--- src/rtl/seq_det_pkg.sv ---
// Shared types, default sizes and the compare-mask helper for the programmable
// serial pattern detector.
package seq_det_pkg;

  localparam int DEF_MAX_LEN = 8;
  localparam int DEF_LEN_W   = 4;
  localparam int DEF_CNT_W   = 16;

  typedef enum logic [1:0] {
    IDLE,
    FILL,
    RUN
  } state_e;

  // Ones in the low len bit positions; callers truncate to their window width.
  function automatic logic [31:0] len_mask(input int unsigned len);
    if (len >= 32) return '1;
    return (32'd1 << len) - 32'd1;
  endfunction

endpackage

--- src/rtl/seq_det_window.sv ---
// Serial history window: shift register, fill counter and masked comparator.
// hit_o is combinational and only asserts on a bit being shifted in.
module seq_det_window
  import seq_det_pkg::*;
#(
  parameter int MAX_LEN = DEF_MAX_LEN,
  parameter int LEN_W   = DEF_LEN_W
) (
  input  logic               clk,
  input  logic               reset,
  input  logic               clr_i,
  input  logic               shift_i,
  input  logic               din_i,
  input  logic [MAX_LEN-1:0] pat_i,
  input  logic [LEN_W-1:0]   len_i,
  output logic               hit_o,
  output logic               full_o
);

  // The incoming bit completes the window, so only MAX_LEN-1 history bits are kept.
  logic [MAX_LEN-2:0] hist_q, hist_d;
  logic [LEN_W-1:0]   fill_q, fill_d;
  logic [MAX_LEN-1:0] window;
  logic [MAX_LEN-1:0] mask;
  logic [LEN_W:0]     fill_inc;

  assign window   = {hist_q, din_i};
  assign mask     = MAX_LEN'(len_mask(32'(len_i)));
  assign fill_inc = {1'b0, fill_q} + (LEN_W+1)'(1);
  assign full_o   = (fill_inc >= {1'b0, len_i});
  assign hit_o    = shift_i && full_o && (((window ^ pat_i) & mask) == '0);

  // NOTE: every always_comb output gets a default first, so no path can infer a latch.
  always_comb begin
    hist_d = hist_q;
    fill_d = fill_q;
    if (clr_i) begin
      hist_d = '0;
      fill_d = '0;
    end else if (shift_i) begin
      hist_d = window[MAX_LEN-2:0];
      if (fill_inc <= {1'b0, len_i}) fill_d = fill_inc[LEN_W-1:0];
    end
  end

  // NOTE: sequential state uses non-blocking assignments so all registers update together.
  always_ff @(posedge clk) begin
    if (reset) begin
      hist_q <= '0;
      fill_q <= '0;
    end else begin
      hist_q <= hist_d;
      fill_q <= fill_d;
    end
  end

endmodule

--- src/rtl/seq_detector_param.sv ---
// Runtime-programmable serial pattern detector with overlap control and config check.
// Define SEQDET_MATCH_CNT_EN to build the saturating match counter; otherwise match_count is 0.
module seq_detector_param
  import seq_det_pkg::*;
#(
  parameter int MAX_LEN = DEF_MAX_LEN,
  parameter int LEN_W   = DEF_LEN_W,
  parameter int CNT_W   = DEF_CNT_W
) (
  input  logic               clk,
  input  logic               reset,
  input  logic               cfg_load,
  input  logic [MAX_LEN-1:0] pat,
  input  logic [LEN_W-1:0]   pat_len,
  input  logic               overlap,
  input  logic               din_valid,
  input  logic               din,
  output logic               match,
  output logic               cfg_err,
  output logic [CNT_W-1:0]   match_count
);

  localparam logic [LEN_W:0] MAX_LEN_L = (LEN_W+1)'(MAX_LEN);

  state_e             state_q, state_d;
  logic [MAX_LEN-1:0] pat_q;
  logic [LEN_W-1:0]   len_q;
  logic               overlap_q;
  logic               match_q, match_d;
  logic               cfg_err_q, cfg_err_d;

  logic cfg_ok;
  logic accept;
  logic hit;
  logic full;
  logic win_clr;

  assign cfg_ok  = (pat_len != '0) && ({1'b0, pat_len} <= MAX_LEN_L);
  // cfg_load takes priority: a bit arriving with it is dropped.
  assign accept  = din_valid && (state_q != IDLE) && !cfg_load;
  assign win_clr = cfg_load || (hit && !overlap_q);

  seq_det_window #(
    .MAX_LEN (MAX_LEN),
    .LEN_W   (LEN_W)
  ) u_window (
    .clk     (clk),
    .reset   (reset),
    .clr_i   (win_clr),
    .shift_i (accept),
    .din_i   (din),
    .pat_i   (pat_q),
    .len_i   (len_q),
    .hit_o   (hit),
    .full_o  (full)
  );

  always_comb begin
    state_d   = state_q;
    cfg_err_d = cfg_err_q;
    match_d   = hit;
    if (cfg_load) begin
      state_d   = cfg_ok ? FILL : IDLE;
      cfg_err_d = !cfg_ok;
    end else if (accept) begin
      if (hit && !overlap_q) state_d = FILL;
      else if (full)         state_d = RUN;
    end
  end

  always_ff @(posedge clk) begin
    if (reset) begin
      state_q   <= IDLE;
      pat_q     <= '0;
      len_q     <= '0;
      overlap_q <= 1'b0;
      match_q   <= 1'b0;
      cfg_err_q <= 1'b1;
    end else begin
      state_q   <= state_d;
      match_q   <= match_d;
      cfg_err_q <= cfg_err_d;
      if (cfg_load) begin
        pat_q     <= pat;
        len_q     <= pat_len;
        overlap_q <= overlap;
      end
    end
  end

  assign match   = match_q;
  assign cfg_err = cfg_err_q;

`ifdef SEQDET_MATCH_CNT_EN
  logic [CNT_W-1:0] cnt_q, cnt_d;

  always_comb begin
    cnt_d = cnt_q;
    if (cfg_load)                 cnt_d = '0;
    else if (hit && cnt_q != '1)  cnt_d = cnt_q + CNT_W'(1);
  end

  always_ff @(posedge clk) begin
    if (reset) cnt_q <= '0;
    else       cnt_q <= cnt_d;
  end

  assign match_count = cnt_q;
`else
  assign match_count = '0;
`endif

endmodule

--- config.mk ---
export PLATFORM = asap7
export DESIGN_NAME = seq_detector_param
export DESIGN_NICKNAME = d
export VERILOG_FILES = /design/src/rtl/seq_det_pkg.sv /design/src/rtl/seq_det_window.sv /design/src/rtl/seq_detector_param.sv
export SDC_FILE = /design/constraint.sdc
export NUM_CORES = 1
export LEC_CHECK = 0
export BUFFER_PORTS_ARGS = -buffer_cell BUFx2_ASAP7_75t_R
export CORE_ASPECT_RATIO = 1.4
export CORE_UTILIZATION = 30
export CORNER = BC
export DETAILED_ROUTE_END_ITERATION = 8
export PLACE_DENSITY = 0.57
export SYNTH_ARGS = -nofsm -noshare
export SYNTH_HDL_FRONTEND = slang
export SYNTH_SLANG_ARGS = --single-unit
--- constraint.sdc ---
# times in ps, capacitances in fF
create_clock -name clk -period 290 [get_ports clk]
set_input_delay 29 -clock clk [delete_from_list [all_inputs] [get_ports clk]]
set_output_delay 29 -clock clk [all_outputs]
set_load 1 [all_outputs]
### Word level (Yosys, flattened, before mapping)

Cells that the tools add are included.

| word-level totals | value |
|---|---|
| output and inout port bits | 18 |
| input port bits | 18 |
| register bits | 28 |

| cells by class | value |
|---|---|
| reduce and logical (&&, ||, !) cells | 18 |
| $add $sub $neg | 2 |
| shift-type cells | 1 |
| muxes and demuxes | 5 |
| bitwise gates (word level) | 2 |
| order comparisons | 3 |

Operator list:

| cell | count |
|---|---|
| $and 8x8->8 | 1 |
| $logic_not 8->1 | 1 |
| $mux 2 | 4 |
| $shl 1x4->8 const A | 1 |
| $sub 8x1->8 const B | 1 |
| $xor 8x8->8 | 1 |
| $logic_and 1x1->1 | 6 |
| $add 4x1->5 const B | 1 |
| $ge 5x4->1 | 1 |
| $le 5x4->1 | 1 |
| $le 4x4->1 const B | 1 |
| $reduce_and 2->1 | 2 |
| $reduce_bool 2->1 | 2 |
| $reduce_bool 4->1 | 1 |
| $logic_not 1->1 | 3 |
| $reduce_bool 3->1 | 1 |
| $reduce_or 2->1 | 1 |
| $logic_or 1x1->1 | 1 |
| $mux 1 | 1 |

### Longest topological paths before layout

Gate-level depths: netlist (run 1).

| depth | value |
|---|---|
| depth in word-level cells | 9 |
| gate-level depth with buffers | 10 |

### Cells and area by module

A second synthesis (run 1) with hierarchy kept.

| second synthesis, totals | value |
|---|---|
| cells, all modules | 203 |
| area total of the unflattened synthesis | 24.815 sq um |

By module, submodules not included:

| module | area each (sq um) | cells an instance | instances |
|---|---|---|---|
| seq_det_window | 13.005 | 105 | 1 |
| seq_detector_param | 11.810 | 98 | 1 |

### Worst setup path after synthesis (run 1)

Ideal clock, no wire load.

| timing path | value |
|---|---|
| kind | register -> register |
| from | register u_window.fill_q[0] |
| to | register u_window.hist_q[1] |
| library setup time | 10.1 ps |
| buffers on the path | 1 |
| data arrival time | 259.5 ps |
| slack | 20.4 ps |
| cell stages (with the launch flop) | 10 |
| clock period less this slack | 269.6 ps |
| path through | DFFHQNx1 -> NOR2x2 -> AND2x2 -> FAx1 -> OR3x1 -> AO21x2 -> AOI211x1 -> NOR3x1 -> BUFx6f -> OA211x2 |

| on the way | value |
|---|---|
| word-level cells in the longest chain between the ends | 7 |

Ends and longest elaborated chain:

| what | line | text |
|---|---|---|
| start, declared | seq_det_window.sv:22 | `logic [LEN_W-1:0] fill_q, fill_d;` |
| start signal, assigned | seq_det_window.sv:53 | `fill_q <= fill_d;` |
| $add 4x1->5 | seq_det_window.sv:29 | `assign fill_inc = {1'b0, fill_q} + (LEN_W+1)'(1);` |
| $ge 5x4->1 | seq_det_window.sv:30 | `assign full_o = (fill_inc >= {1'b0, len_i});` |
| $logic_and 1x1->1 (2 in series) | seq_det_window.sv:31 | `assign hit_o = shift_i && full_o && (((window ^ pat_i) & mask) == '0);` |
| $logic_and 1x1->1 | seq_detector_param.sv:41 | `assign win_clr = cfg_load \|\| (hit && !overlap_q);` |
| $logic_or 1x1->1 | seq_detector_param.sv:41 |  |
| $reduce_or 2->1 (no line) | - |  |
| end signal, assigned | seq_det_window.sv:52 | `hist_q <= hist_d;` |
| end, declared | seq_det_window.sv:21 | `logic [MAX_LEN-2:0] hist_q, hist_d;` |

Every way passes these cells.
A chain may end at the register's enable or synchronous reset.

### Worst setup path after layout (run 1)

| timing path | value |
|---|---|
| from | register u_window.fill_q[0] |
| to | register u_window.hist_q[0] |

Same word-level chain as after synthesis.

==> impl_results.md, run 1 <==
* Overall Global Routing Usage at 4.35%
* Post-layout util at a little over a third
* Mapped cell area at 23.7 sq um
* VDD IR-drop max at between 2 and 2.5 mV
* Crit path required time at roughly 330 ps
* Setup violations, final at 0
* Core area at ~76 sq um
* Placer Congestion at approximately 0.5
* Routed Antenna Nets at 0
* Die Height at about 13 um
* Root buf cell: BUFx2
* Startpoint Class: flip-flop
* Grt ovf at 0
* Clk sinks at 28
* Vias in the first global route at ~1500
* First element of the critical path: u_window.fill_q[0]
* Die Wd at 9.51 um
* Final WL at 395 um
* Synth Flop Type: DFFHQNx1
* HP Start: pat[2]
* DR WL/cell at around 1.4 um
* I/O Buffers at 19
* Final Critical Period at around 270 ps
* Row cnt at 38
* Kind of critical path: flip-flop to flip-flop
* Skew final at 3.67 ps
* DR pass1 iterations at 2
* Post-synthesis register bit count at 28
* Register area share after synthesis at approximately a third
* Synth Warn # at 1
* RSZ-0062 raised after global routing: no
* Nets at 228
* Initial DRC Count at 50
* Tightest Pin Transition at between 70 and 80 ps
* Placed cells at between 200 and 300
* LEAKAGE at around 16 nW
* P&R area growth vs syn at 13.4%
* Cell Pwr Density at 10500 nW/um^2
* Initial Util at just over 30%
* Global-route wire length before repair at 652 um
* Crit path arrival time at approximately 310 ps
* Max Root-Sink Buffers at 2
* Fmax at ~3.6 GHz
* H-Tree Depth at 1
* DP Wirelength at 314 um
* Final Non-Filler Cells at ~280
* Crit Path Max Fanout at 12
* Tcrit/Tclk final at ~95%
* Synthesized area per cell at between 0.1 and 0.15 sq um
* Post-Route Setup TNS at 0 ps
* Worst Hold Class: primary input to flip-flop
* CTS tree: done
* DRC at 0
* Number of max-cap violations at 0
* DR vias at approximately 1500
* Worst rel slew slack at 77.4%
* Synth async-reset ratio at 0%
* Fin. Hold Viols at 0
* Hold depth at 2
* Total CTS buffers at 3
* Antenna cells at 0
* Fraction of layout cells with a size suffix above 1 at 42.8%
* Vias per inst at between 5 and 6
* Clk slew on worst S/H paths at 36 ps
* Post-CTS resize count at 0
* Die area at around 120 sq um
* Hold Worst Slack at 5.97 ps
* Largest net degree at the start of global routing at 30
* R2R depth at 8
* Unique masters post-synth at 32
* Latest clock arrival within the worst-skew pair at a little under 40 ps
* Post-synthesis cell count at roughly 190
* Status: finished clean
* Boundary Pins at 36
* Final Slew Violations at 0
* CP Capture Type: flip-flop
* Worst r2r src: u_window.fill_q[0]
-- state kept, by name, indices dropped and copies added, names as in the netlist --
name,flops
pat_q,8
u_window.hist_q,7
len_q,4
u_window.fill_q,4
state_q,2
cfg_err,1
match,1
overlap_q,1
-- per-stage QoR --
step                      setup slack [ps]  instance area (sq um)  power (mW)
after floorplan                       20.4                   24.3       0.219
after global placement                10.6                   26.6       0.224
after detailed placement              7.25                   26.6       0.225
after CTS                             10.4                   26.8       0.284
after global routing                  2.11                   26.8       0.291
final                                 15.4                   26.8       0.283
-- cell families (layout without fill, tap and decap cells) --
group / count (synthesis) / in the layout / synth area share (%)
flip-flops: 28 / 28 / 34.5
adder cells (fa/ha/maj): 1 / 1 / 0.863
buffers and inverters: 42 / 47 / 11.5
AND/OR/NAND/NOR: 57 / 57 / 22.2
AO/OA/AOI/OAI: 49 / 49 / 23.9
XOR/XNOR: 10 / 10 / 6.78
other: 1 / 16 / 0.185
-- layer usage --
layer | up-vias | GRT usage [%] | wire length [um] | share of wire, %
M6 | 0 | 0 | 0 | 0
M7 | - | 0 | 0 | 0
M2 | 818 | 8.08 | 135 | 34
M3 | 66 | 9.43 | 207 | 52
M5 | 0 | 2.34 | 19 | 4.8
M4 | 18 | 1.29 | 32 | 8.1
M1 | 644 | - | - | -
-- placed cells by master, fill, tap and decap left out, types with 2 or more instances in the layout --
cell type,Yosys,layout
TIELOx1,1,16
AND3x1,6,6
DFFHQNx1,28,28
OA21x2,6,6
OAI21x1,2,2
AND2x2,8,8
OA211x2,27,27
OR3x1,3,3
OR2x2,2,2
BUFx2,22,22
INVx3,1,2
INVx1,16,16
AND4x1,2,2
BUFx3,0,6
NAND2x1,30,30
XOR2x2,2,2
AOI21x1,2,2
NOR3x1,2,2
AO21x1,6,6
XNOR2x2,8,8
-- power breakdown --
| group | switching [mW] | internal (mW) |
|---|---|---|
| sequential | 0.00679 | 0.152 |
| combinational | 0.0272 | 0.0332 |
| clock | 0.0467 | 0.0164 |
| total | 0.0808 | 0.202 |
-- area by class of cell --
| cell class | count | area, sq um |
|---|---|---|
| clock buffers | 3 | 0.219 |
| clock inverters | 1 | 0.0729 |
| fillers | 401 | 49.6 |
| inverters | 18 | 0.831 |
| multi-input cells | 117 | 12.7 |
| flip-flops and latches | 28 | 8.16 |
| well taps | 76 | 2.22 |
| tie cells | 16 | 0.700 |
| repair buffers | 25 | 1.91 |
-- worst max-delay path, cell delays in order, from the launching register on --
cell	delay [ps]
DFFHQNx1	49
NOR2x2	14
AND2x2	18
FAx1	54
OR3x1	30
AO21x2	21
AOI211x1	16
NOR3x1	31
OA211x2	39
-- final timing paths --
check                                           to  slack, ps
worst max-delay path            u_window.hist_q[0]         15
worst min-delay path                      pat_q[2]          6
worst max register to register  u_window.hist_q[0]         15
worst min register to register          state_q[1]         48
-- timing repair --
action / in CTS / in global routing
setup endpoints to repair: 0 / 2
hold buffers: 0 / 0
setup buffers: 0 / 0
-- Yosys cell counts (3+ instances only) --
master,number,area share (%)
AND2x2,8,3.0
AND3x1,6,2.2
AO21x1,6,2.2
BUFx2,22,6.8
DFFHQNx1,28,35
INVx1,16,3.0
NAND2x1,30,11
OA211x2,27,13
OA21x2,6,2.6
OR3x1,3,1.1
XNOR2x2,8,5.4
Note: power is estimated with default switching activity, not from simulation.
==> run 2: changes to the inputs <==
- ABC_AREA: not set -> 1
==> impl_results.md, run 2 <==
* Top flop regs: pat_q x8, u_window.hist_q x7
* Post-Route Setup TNS at 0 ps
* Cell Pwr Density at roughly 10000 nW/um^2
* Hold depth at 2
* Comb power frac at between 20 and 25%
* Grt ovf at 0
* Antenna cells at 0
* M4 Wirelength at about 22 um
* Fin. Hold Viols at 0
* Final WL at 407 um
* Delay of the slowest critical-path stage at a little over 50 ps
* Unique masters post-synth at 23
* Boundary Pins at 36
* Worst rel slew slack at approximately two thirds
* Most frequent cells in the layout: 28 x DFFHQNx1, 23 x BUFx2, 22 x NAND2x1, 20 x INVx1, 20 x NOR2x1
* Yosys top cell area share at about 34%
* Crit Path Max Fanout at 8
* Critical-path cell list: NOR2x1 > AND2x2 > FAx1 > BUFx3 > AOI21x1 > AND2x2 > NOR2x1 > NOR2x1 > AOI21x1 > NAND2x2 > NOR2x1
* Core area at 79.6 sq um
* Fraction of layout cells with a size suffix above 1 at between 30% and 40%
* Kind of critical path: flip-flop to flip-flop
* Pre-CTS WS at between 9 and 10 ps
* Reg with most FFs: pat_q
* Synth cell count leaders: 28 x DFFHQNx1, 23 x BUFx2, 22 x NAND2x1
* Clk slew on worst S/H paths at about 37 ps
* Vias in the first global route at 1528
* Status: finished clean
* Skew final at 5.20 ps
* Worst Hold Class: primary input to flip-flop
* Vias per inst at around 5.0
* Clock power frac at approximately 22%
* P&R area growth vs syn at 13.9%
* Largest net degree at the start of global routing at 21
* LEAKAGE at ~16 nW
* CP delay by family, top: simple AND/OR/NAND/NOR gates
* CP Capture Type: flip-flop
* Ranking of synthesized cells by area: DFFHQNx1 34%, NAND2x1 8.0%, NOR2x1 7.2%
* Total CTS buffers at 3
* # fillers at 400
* DP Wirelength at 335 um
* Mapped cell area at ~24 sq um
* M2 WL at 148 um
* Post-CTS resize count at 0
* Die area at around 120 sq um
* Row cnt at 39
* Critical path's slowest cell: DFFHQNx1
* R2r setup slk at about 17 ps
* Post-synthesis cell count at around 200
* Placed cells at 290
* Max Root-Sink Buffers at 2
* Synth Warn # at 1
* Most common cell after layout, fill and taps aside: DFFHQNx1
* Synthesized area per cell at about 0.12 sq um
* Synth Flop Type: DFFHQNx1
* Latest clock arrival within the worst-skew pair at 40 ps
* Crit path arrival time at 306 ps
* I/O Buffers at 19
* DR vias at 1473
* CP Buf/Inv Count at 1
* Hold endpoint: len_q[0]
* Flop pwr share at 56.1%
* DR pass1 iterations at 2
* Max reg flops at 8
* Register area share after synthesis at 33.7%
* Tcrit/Tclk final at between 90% and 100%
* Synth async-reset ratio at 0%
* Psw at ~0.086 mW
* Initial Util at a little under a third
* CTS tree: done
* Placer Congestion at 0.514
* Most common cell in the netlist: DFFHQNx1
* Final Non-Filler Cells at just under 300
* Routed Antenna Nets at 0
* Pwr Total at ~0.28 mW
* Global-route wire length before repair at approximately 680 um
* VDD IR-drop max at approximately 2.2 mV
* Nets at 238
* Switch share at 30.6%
* Crit-path most repeated cell: NOR2x1
* Int Pwr at 0.195 mW
* Die Height at between 10 and 15 um
* DRC at 0
* Final Slew Violations at 0
* DR WL/cell at ~1.4 um
* Startpoint Class: flip-flop
* Crit path required time at roughly 320 ps
* Setup violations, final at 0
* Final Critical Period at 273 ps
* Root buf cell: BUFx2
* H-Tree Depth at 1
* Die Wd at about 9.6 um
* Post-synthesis register bit count at 28
* Flip-flop and latch area at approximately 8 sq um
* Overall Global Routing Usage at 4.48%
* HP Start: pat_len[0]
* Number of max-cap violations at 0
* Fmax at between 3 and 4 GHz
* R2R depth at 11
* Worst r2r src: u_window.fill_q[1]
* Final setup margin at between 15 and 20 ps
* Reg-to-Reg End: u_window.hist_q[6]
* Footprint of the multi-input gates at 13.4 sq um
* Tightest Pin Transition at 102 ps
* Yosys top cell by area: DFFHQNx1
* Initial DRC Count at 20
* Clk sinks at 28
* RSZ-0062 raised after global routing: no
* WL M3 at around 220 um
run 2: how the worst max path moves through the flow:
stage	start	endpoint	slack (ps)	cells past startpoint
after floorplan	u_window.fill_q[0]	u_window.fill_q[1]	22	11
after detailed placement	u_window.fill_q[1]	u_window.fill_q[1]	10	11
final	u_window.fill_q[1]	u_window.hist_q[6]	17	11
after global routing	u_window.fill_q[1]	u_window.hist_q[6]	3	11
after CTS	u_window.fill_q[1]	u_window.fill_q[1]	15	11
after global placement	u_window.fill_q[1]	u_window.fill_q[1]	16	11
run 2: power groups by stage:
stage               clock (mW)  combinational (mW)  sequential, mW
floorplan                    0              0.0556           0.162
global placement             0              0.0600           0.164
finish                  0.0630              0.0607           0.158
detailed placement           0              0.0600           0.164
CTS                     0.0650              0.0605           0.158
global route            0.0680              0.0642           0.159
run 2: logic make-up after synthesis:
logic type      share of synthesized area, %
compound gates                          23.2
xor+xnor                                7.95
fa+ha+maj                              0.843
buf+inv                                 10.9
flops                                   33.7
other cells                            0.181
simple gates                            23.2
run 2: timing repair:
action	CTS	global route
setup buffers	0	1
hold buffers	1	0
endpoints found under the setup margin	0	2
endpoints found under the hold margin	2	0
run 2: worst reg2reg max path: cells and delay by family, from the launching register on:
kind,cells,stage delay (ps)
DFF,1,52
and+or+nand+nor,7,121
adders and majority gates,1,38
buffers and inverters,1,19
AOI/OAI and AO/OA,2,37
run 2: cell type report:
class | instances | area share [%]
Clock buffer | 3 | 0.794
Clock inverter | 1 | 0.265
Inverter | 20 | 3.17
Multi-Input combinational cell | 125 | 48.5
Sequential cell | 28 | 29.6
Tap cell | 78 | 8.25
Tie cell | 16 | 2.54
Timing Repair Buffer | 25 | 6.88
run 2: layer usage:
| layer | global-route usage (%) | share of wire, % | vias up |
|---|---|---|---|
| M7 | 0 | 0 | - |
| M6 | 0 | 0 | 0 |
| M5 | 2.49 | 4.9 | 0 |
| M4 | 1.11 | 5.4 | 20 |
| M3 | 9.53 | 53 | 47 |
| M2 | 8.67 | 36 | 765 |
| M1 | - | - | 641 |
run 2: per-stage QoR:
stage | utilization [%] | hold slack (ps) | cell area (sq um)
floorplan | - | 23.7 | 24.9
global placement | 34.0 | 42.8 | 27.1
detailed placement | 34.0 | 42.5 | 27.1
CTS | 34.5 | 1.81 | 27.5
global route | 34.6 | 0.933 | 27.6
finish | 34.6 | 2.42 | 27.6
==> run 3: changes to the inputs <==
- CORE_UTILIZATION: 30 -> 45
- PLACE_DENSITY: 0.57 -> 0.75
- clock period: 290 -> 323 ps (I/O delays scaled with it)
==> impl_results.md, run 3 (synthesized netlist as in run 2, its figures left out) <==
* Startpoint Class: flip-flop
* Most frequent cells in the layout: 28 x DFFHQNx1, 22 x NAND2x1, 22 x BUFx2, 20 x INVx1, 20 x NOR2x1
* Placed cell area at 26.5 sq um
* DR vias at approximately 1500
* Final setup margin at 38.6 ps
* Hold endpoint: state_q[1]
* Max reg flops at 8
* M2 WL at approximately 130 um
* Core area at around 50 sq um
* Initial Util at 47.0%
* Cell Pwr Density at 9170 nW/um^2
* Flop pwr share at ~58%
* Fin. Hold Viols at 0
* Final Critical Period at about 280 ps
* Crit path required time at 361 ps
* Worst Hold Class: primary input to flip-flop
* Tcrit/Tclk final at 88.1%
* Grt ovf at 0
* Number of max-cap violations at 0
* Skew final at between 3 and 4 ps
* H-Tree Depth at 1
* CTS tree: done
* DP Wirelength at around 300 um
* Top flop regs: pat_q x8, u_window.hist_q x7
* Setup Fix Bufs, Post-CTS at 0
* VDD IR-drop max at about 1.8 mV
* Int Pwr at roughly 0.17 mW
* Routed Antenna Nets at 0
* LEAKAGE at 15.3 nW
* Nets at between 200 and 250
* DR pass1 iterations at 2
* RSZ-0062 raised after global routing: no
* Die Wd at between 8 and 9 um
* Hold_buf cts at 0
* Final WL at 367 um
* Final instance area at 26.7 sq um
* Die area at 87.5 sq um
* Placer Congestion at between 0.4 and 0.5
* Reg-to-Reg End: u_window.fill_q[2]
* Crit path arrival time at between 300 and 400 ps
* Psw at roughly 0.072 mW
* Clock power frac at around 20%
* Max Root-Sink Buffers at 2
* Vias per inst at between 5 and 6
* Latest clock arrival within the worst-skew pair at around 37 ps
* Clk slew on worst S/H paths at 33 ps
* Comb power frac at roughly a fifth
* Placed cells at 272
* Switch share at between 20 and 30%
* Tightest Pin Transition at ~100 ps
* Initial DRC Count at 7
* Kind of critical path: flip-flop to flip-flop
* Clk sinks at 28
* I/O Buffers at 19
* R2r setup slk at between 30 and 40 ps
* Global-route wire length before repair at roughly 600 um
* Reg with most FFs: pat_q
* Crit Path Max Fanout at 8
* Fraction of layout cells with a size suffix above 1 at 29.1%
* Final Slew Violations at 0
* Root buf cell: BUFx2
* HP Start: reset
* DRC at 0
* WL M3 at ~190 um
* CP Capture Type: flip-flop
* Worst r2r src: u_window.fill_q[0]
* Hold depth at 2
* Die Height at around 11 um
* Final Non-Filler Cells at about 280
* R2R depth at 11
* Most common cell after layout, fill and taps aside: DFFHQNx1
* Top sig layer: M5
* Vias in the first global route at 1513
* Antenna cells at 0
* P&R area growth vs syn at 10.2%
* Pre-CTS WS at 32.6 ps
* Total CTS buffers at 3
* Worst rel slew slack at around 69%
* Largest net degree at the start of global routing at 21
* Boundary Pins at 36
* Overall Global Routing Usage at 5.42%
* Setup violations, final at 0
* M4 Wirelength at around 24 um
* Post-CTS resize count at 0
* Row cnt at 31
* Hold Worst Slack at 2.86 ps
* Fmax at between 3 and 4 GHz
* Post-Route Setup TNS at 0 ps
* Status: finished clean
* DR WL/cell at 1.33 um
==> run 3: cell count changes in the layout (fill, tap and decap cells not counted) <==
| cell | change |
|---|---|
| BUFx2 | -1 |
| BUFx3 | -3 |
| INVx3 | -1 |
==> run 3: area by class of cell <==
class | instances | area [sq um]
Tap cell | 62 | 1.81
Inverter | 20 | 0.875
Multi-Input combinational cell | 125 | 13.4
Tie cell | 16 | 0.700
Timing Repair Buffer | 21 | 1.56
Sequential cell | 28 | 8.16
Clock buffer | 3 | 0.219
Fill cell | 284 | 24.8
==> run 3: layer usage <==
layer / vias up / global-route usage (%)
M1: 632 / -
M2: 782 / 9.40
M3: 56 / 12.5
M4: 21 / 1.71
M5: 0 / 2.67
M6: 0 / 0
M7: - / 0
==> run 3: worst max path at each step <==
stage,from,end,slack [ps],cells after the start
after global routing,u_window.fill_q[0],u_window.fill_q[2],26,11
after CTS,u_window.fill_q[0],u_window.fill_q[2],38,11
after detailed placement,u_window.fill_q[0],u_window.fill_q[2],33,11
after global placement,u_window.fill_q[0],u_window.fill_q[2],40,11
final,u_window.fill_q[0],u_window.fill_q[2],39,11
after floorplan,u_window.fill_q[0],u_window.fill_q[1],55,11
==> run 3: power groups by stage <==
stage | Sequential, mW | Clock [mW] | Combinational (mW)
after floorplan | 0.145 | 0 | 0.0499
after global placement | 0.148 | 0 | 0.0518
final | 0.143 | 0.0499 | 0.0521
after CTS | 0.143 | 0.0501 | 0.0523
after detailed placement | 0.148 | 0 | 0.0521
after global routing | 0.143 | 0.0526 | 0.0549
==> run 3: critical path, stage by stage, from the launching register on <==
cell	delay, ps
DFFHQNx1	56
NOR2x1	22
AND2x2	23
FAx1	45
INVx1	17
OAI21x1	14
OAI21x1	12
NOR2x1	16
NOR2x1	17
AOI21x1	24
NAND2x2	24
NOR2x1	14
==> run 3: metrics by stage <==
| step | util, % | power (mW) |
|---|---|---|
| 5_1_grt | 51.8 | 0.251 |
| 6_report | 51.8 | 0.245 |
| 4_1_cts | 51.8 | 0.245 |
| 2_1_floorplan | - | 0.195 |
| 3_5_place_dp | 51.4 | 0.200 |
| 3_3_place_gp | 51.4 | 0.199 |
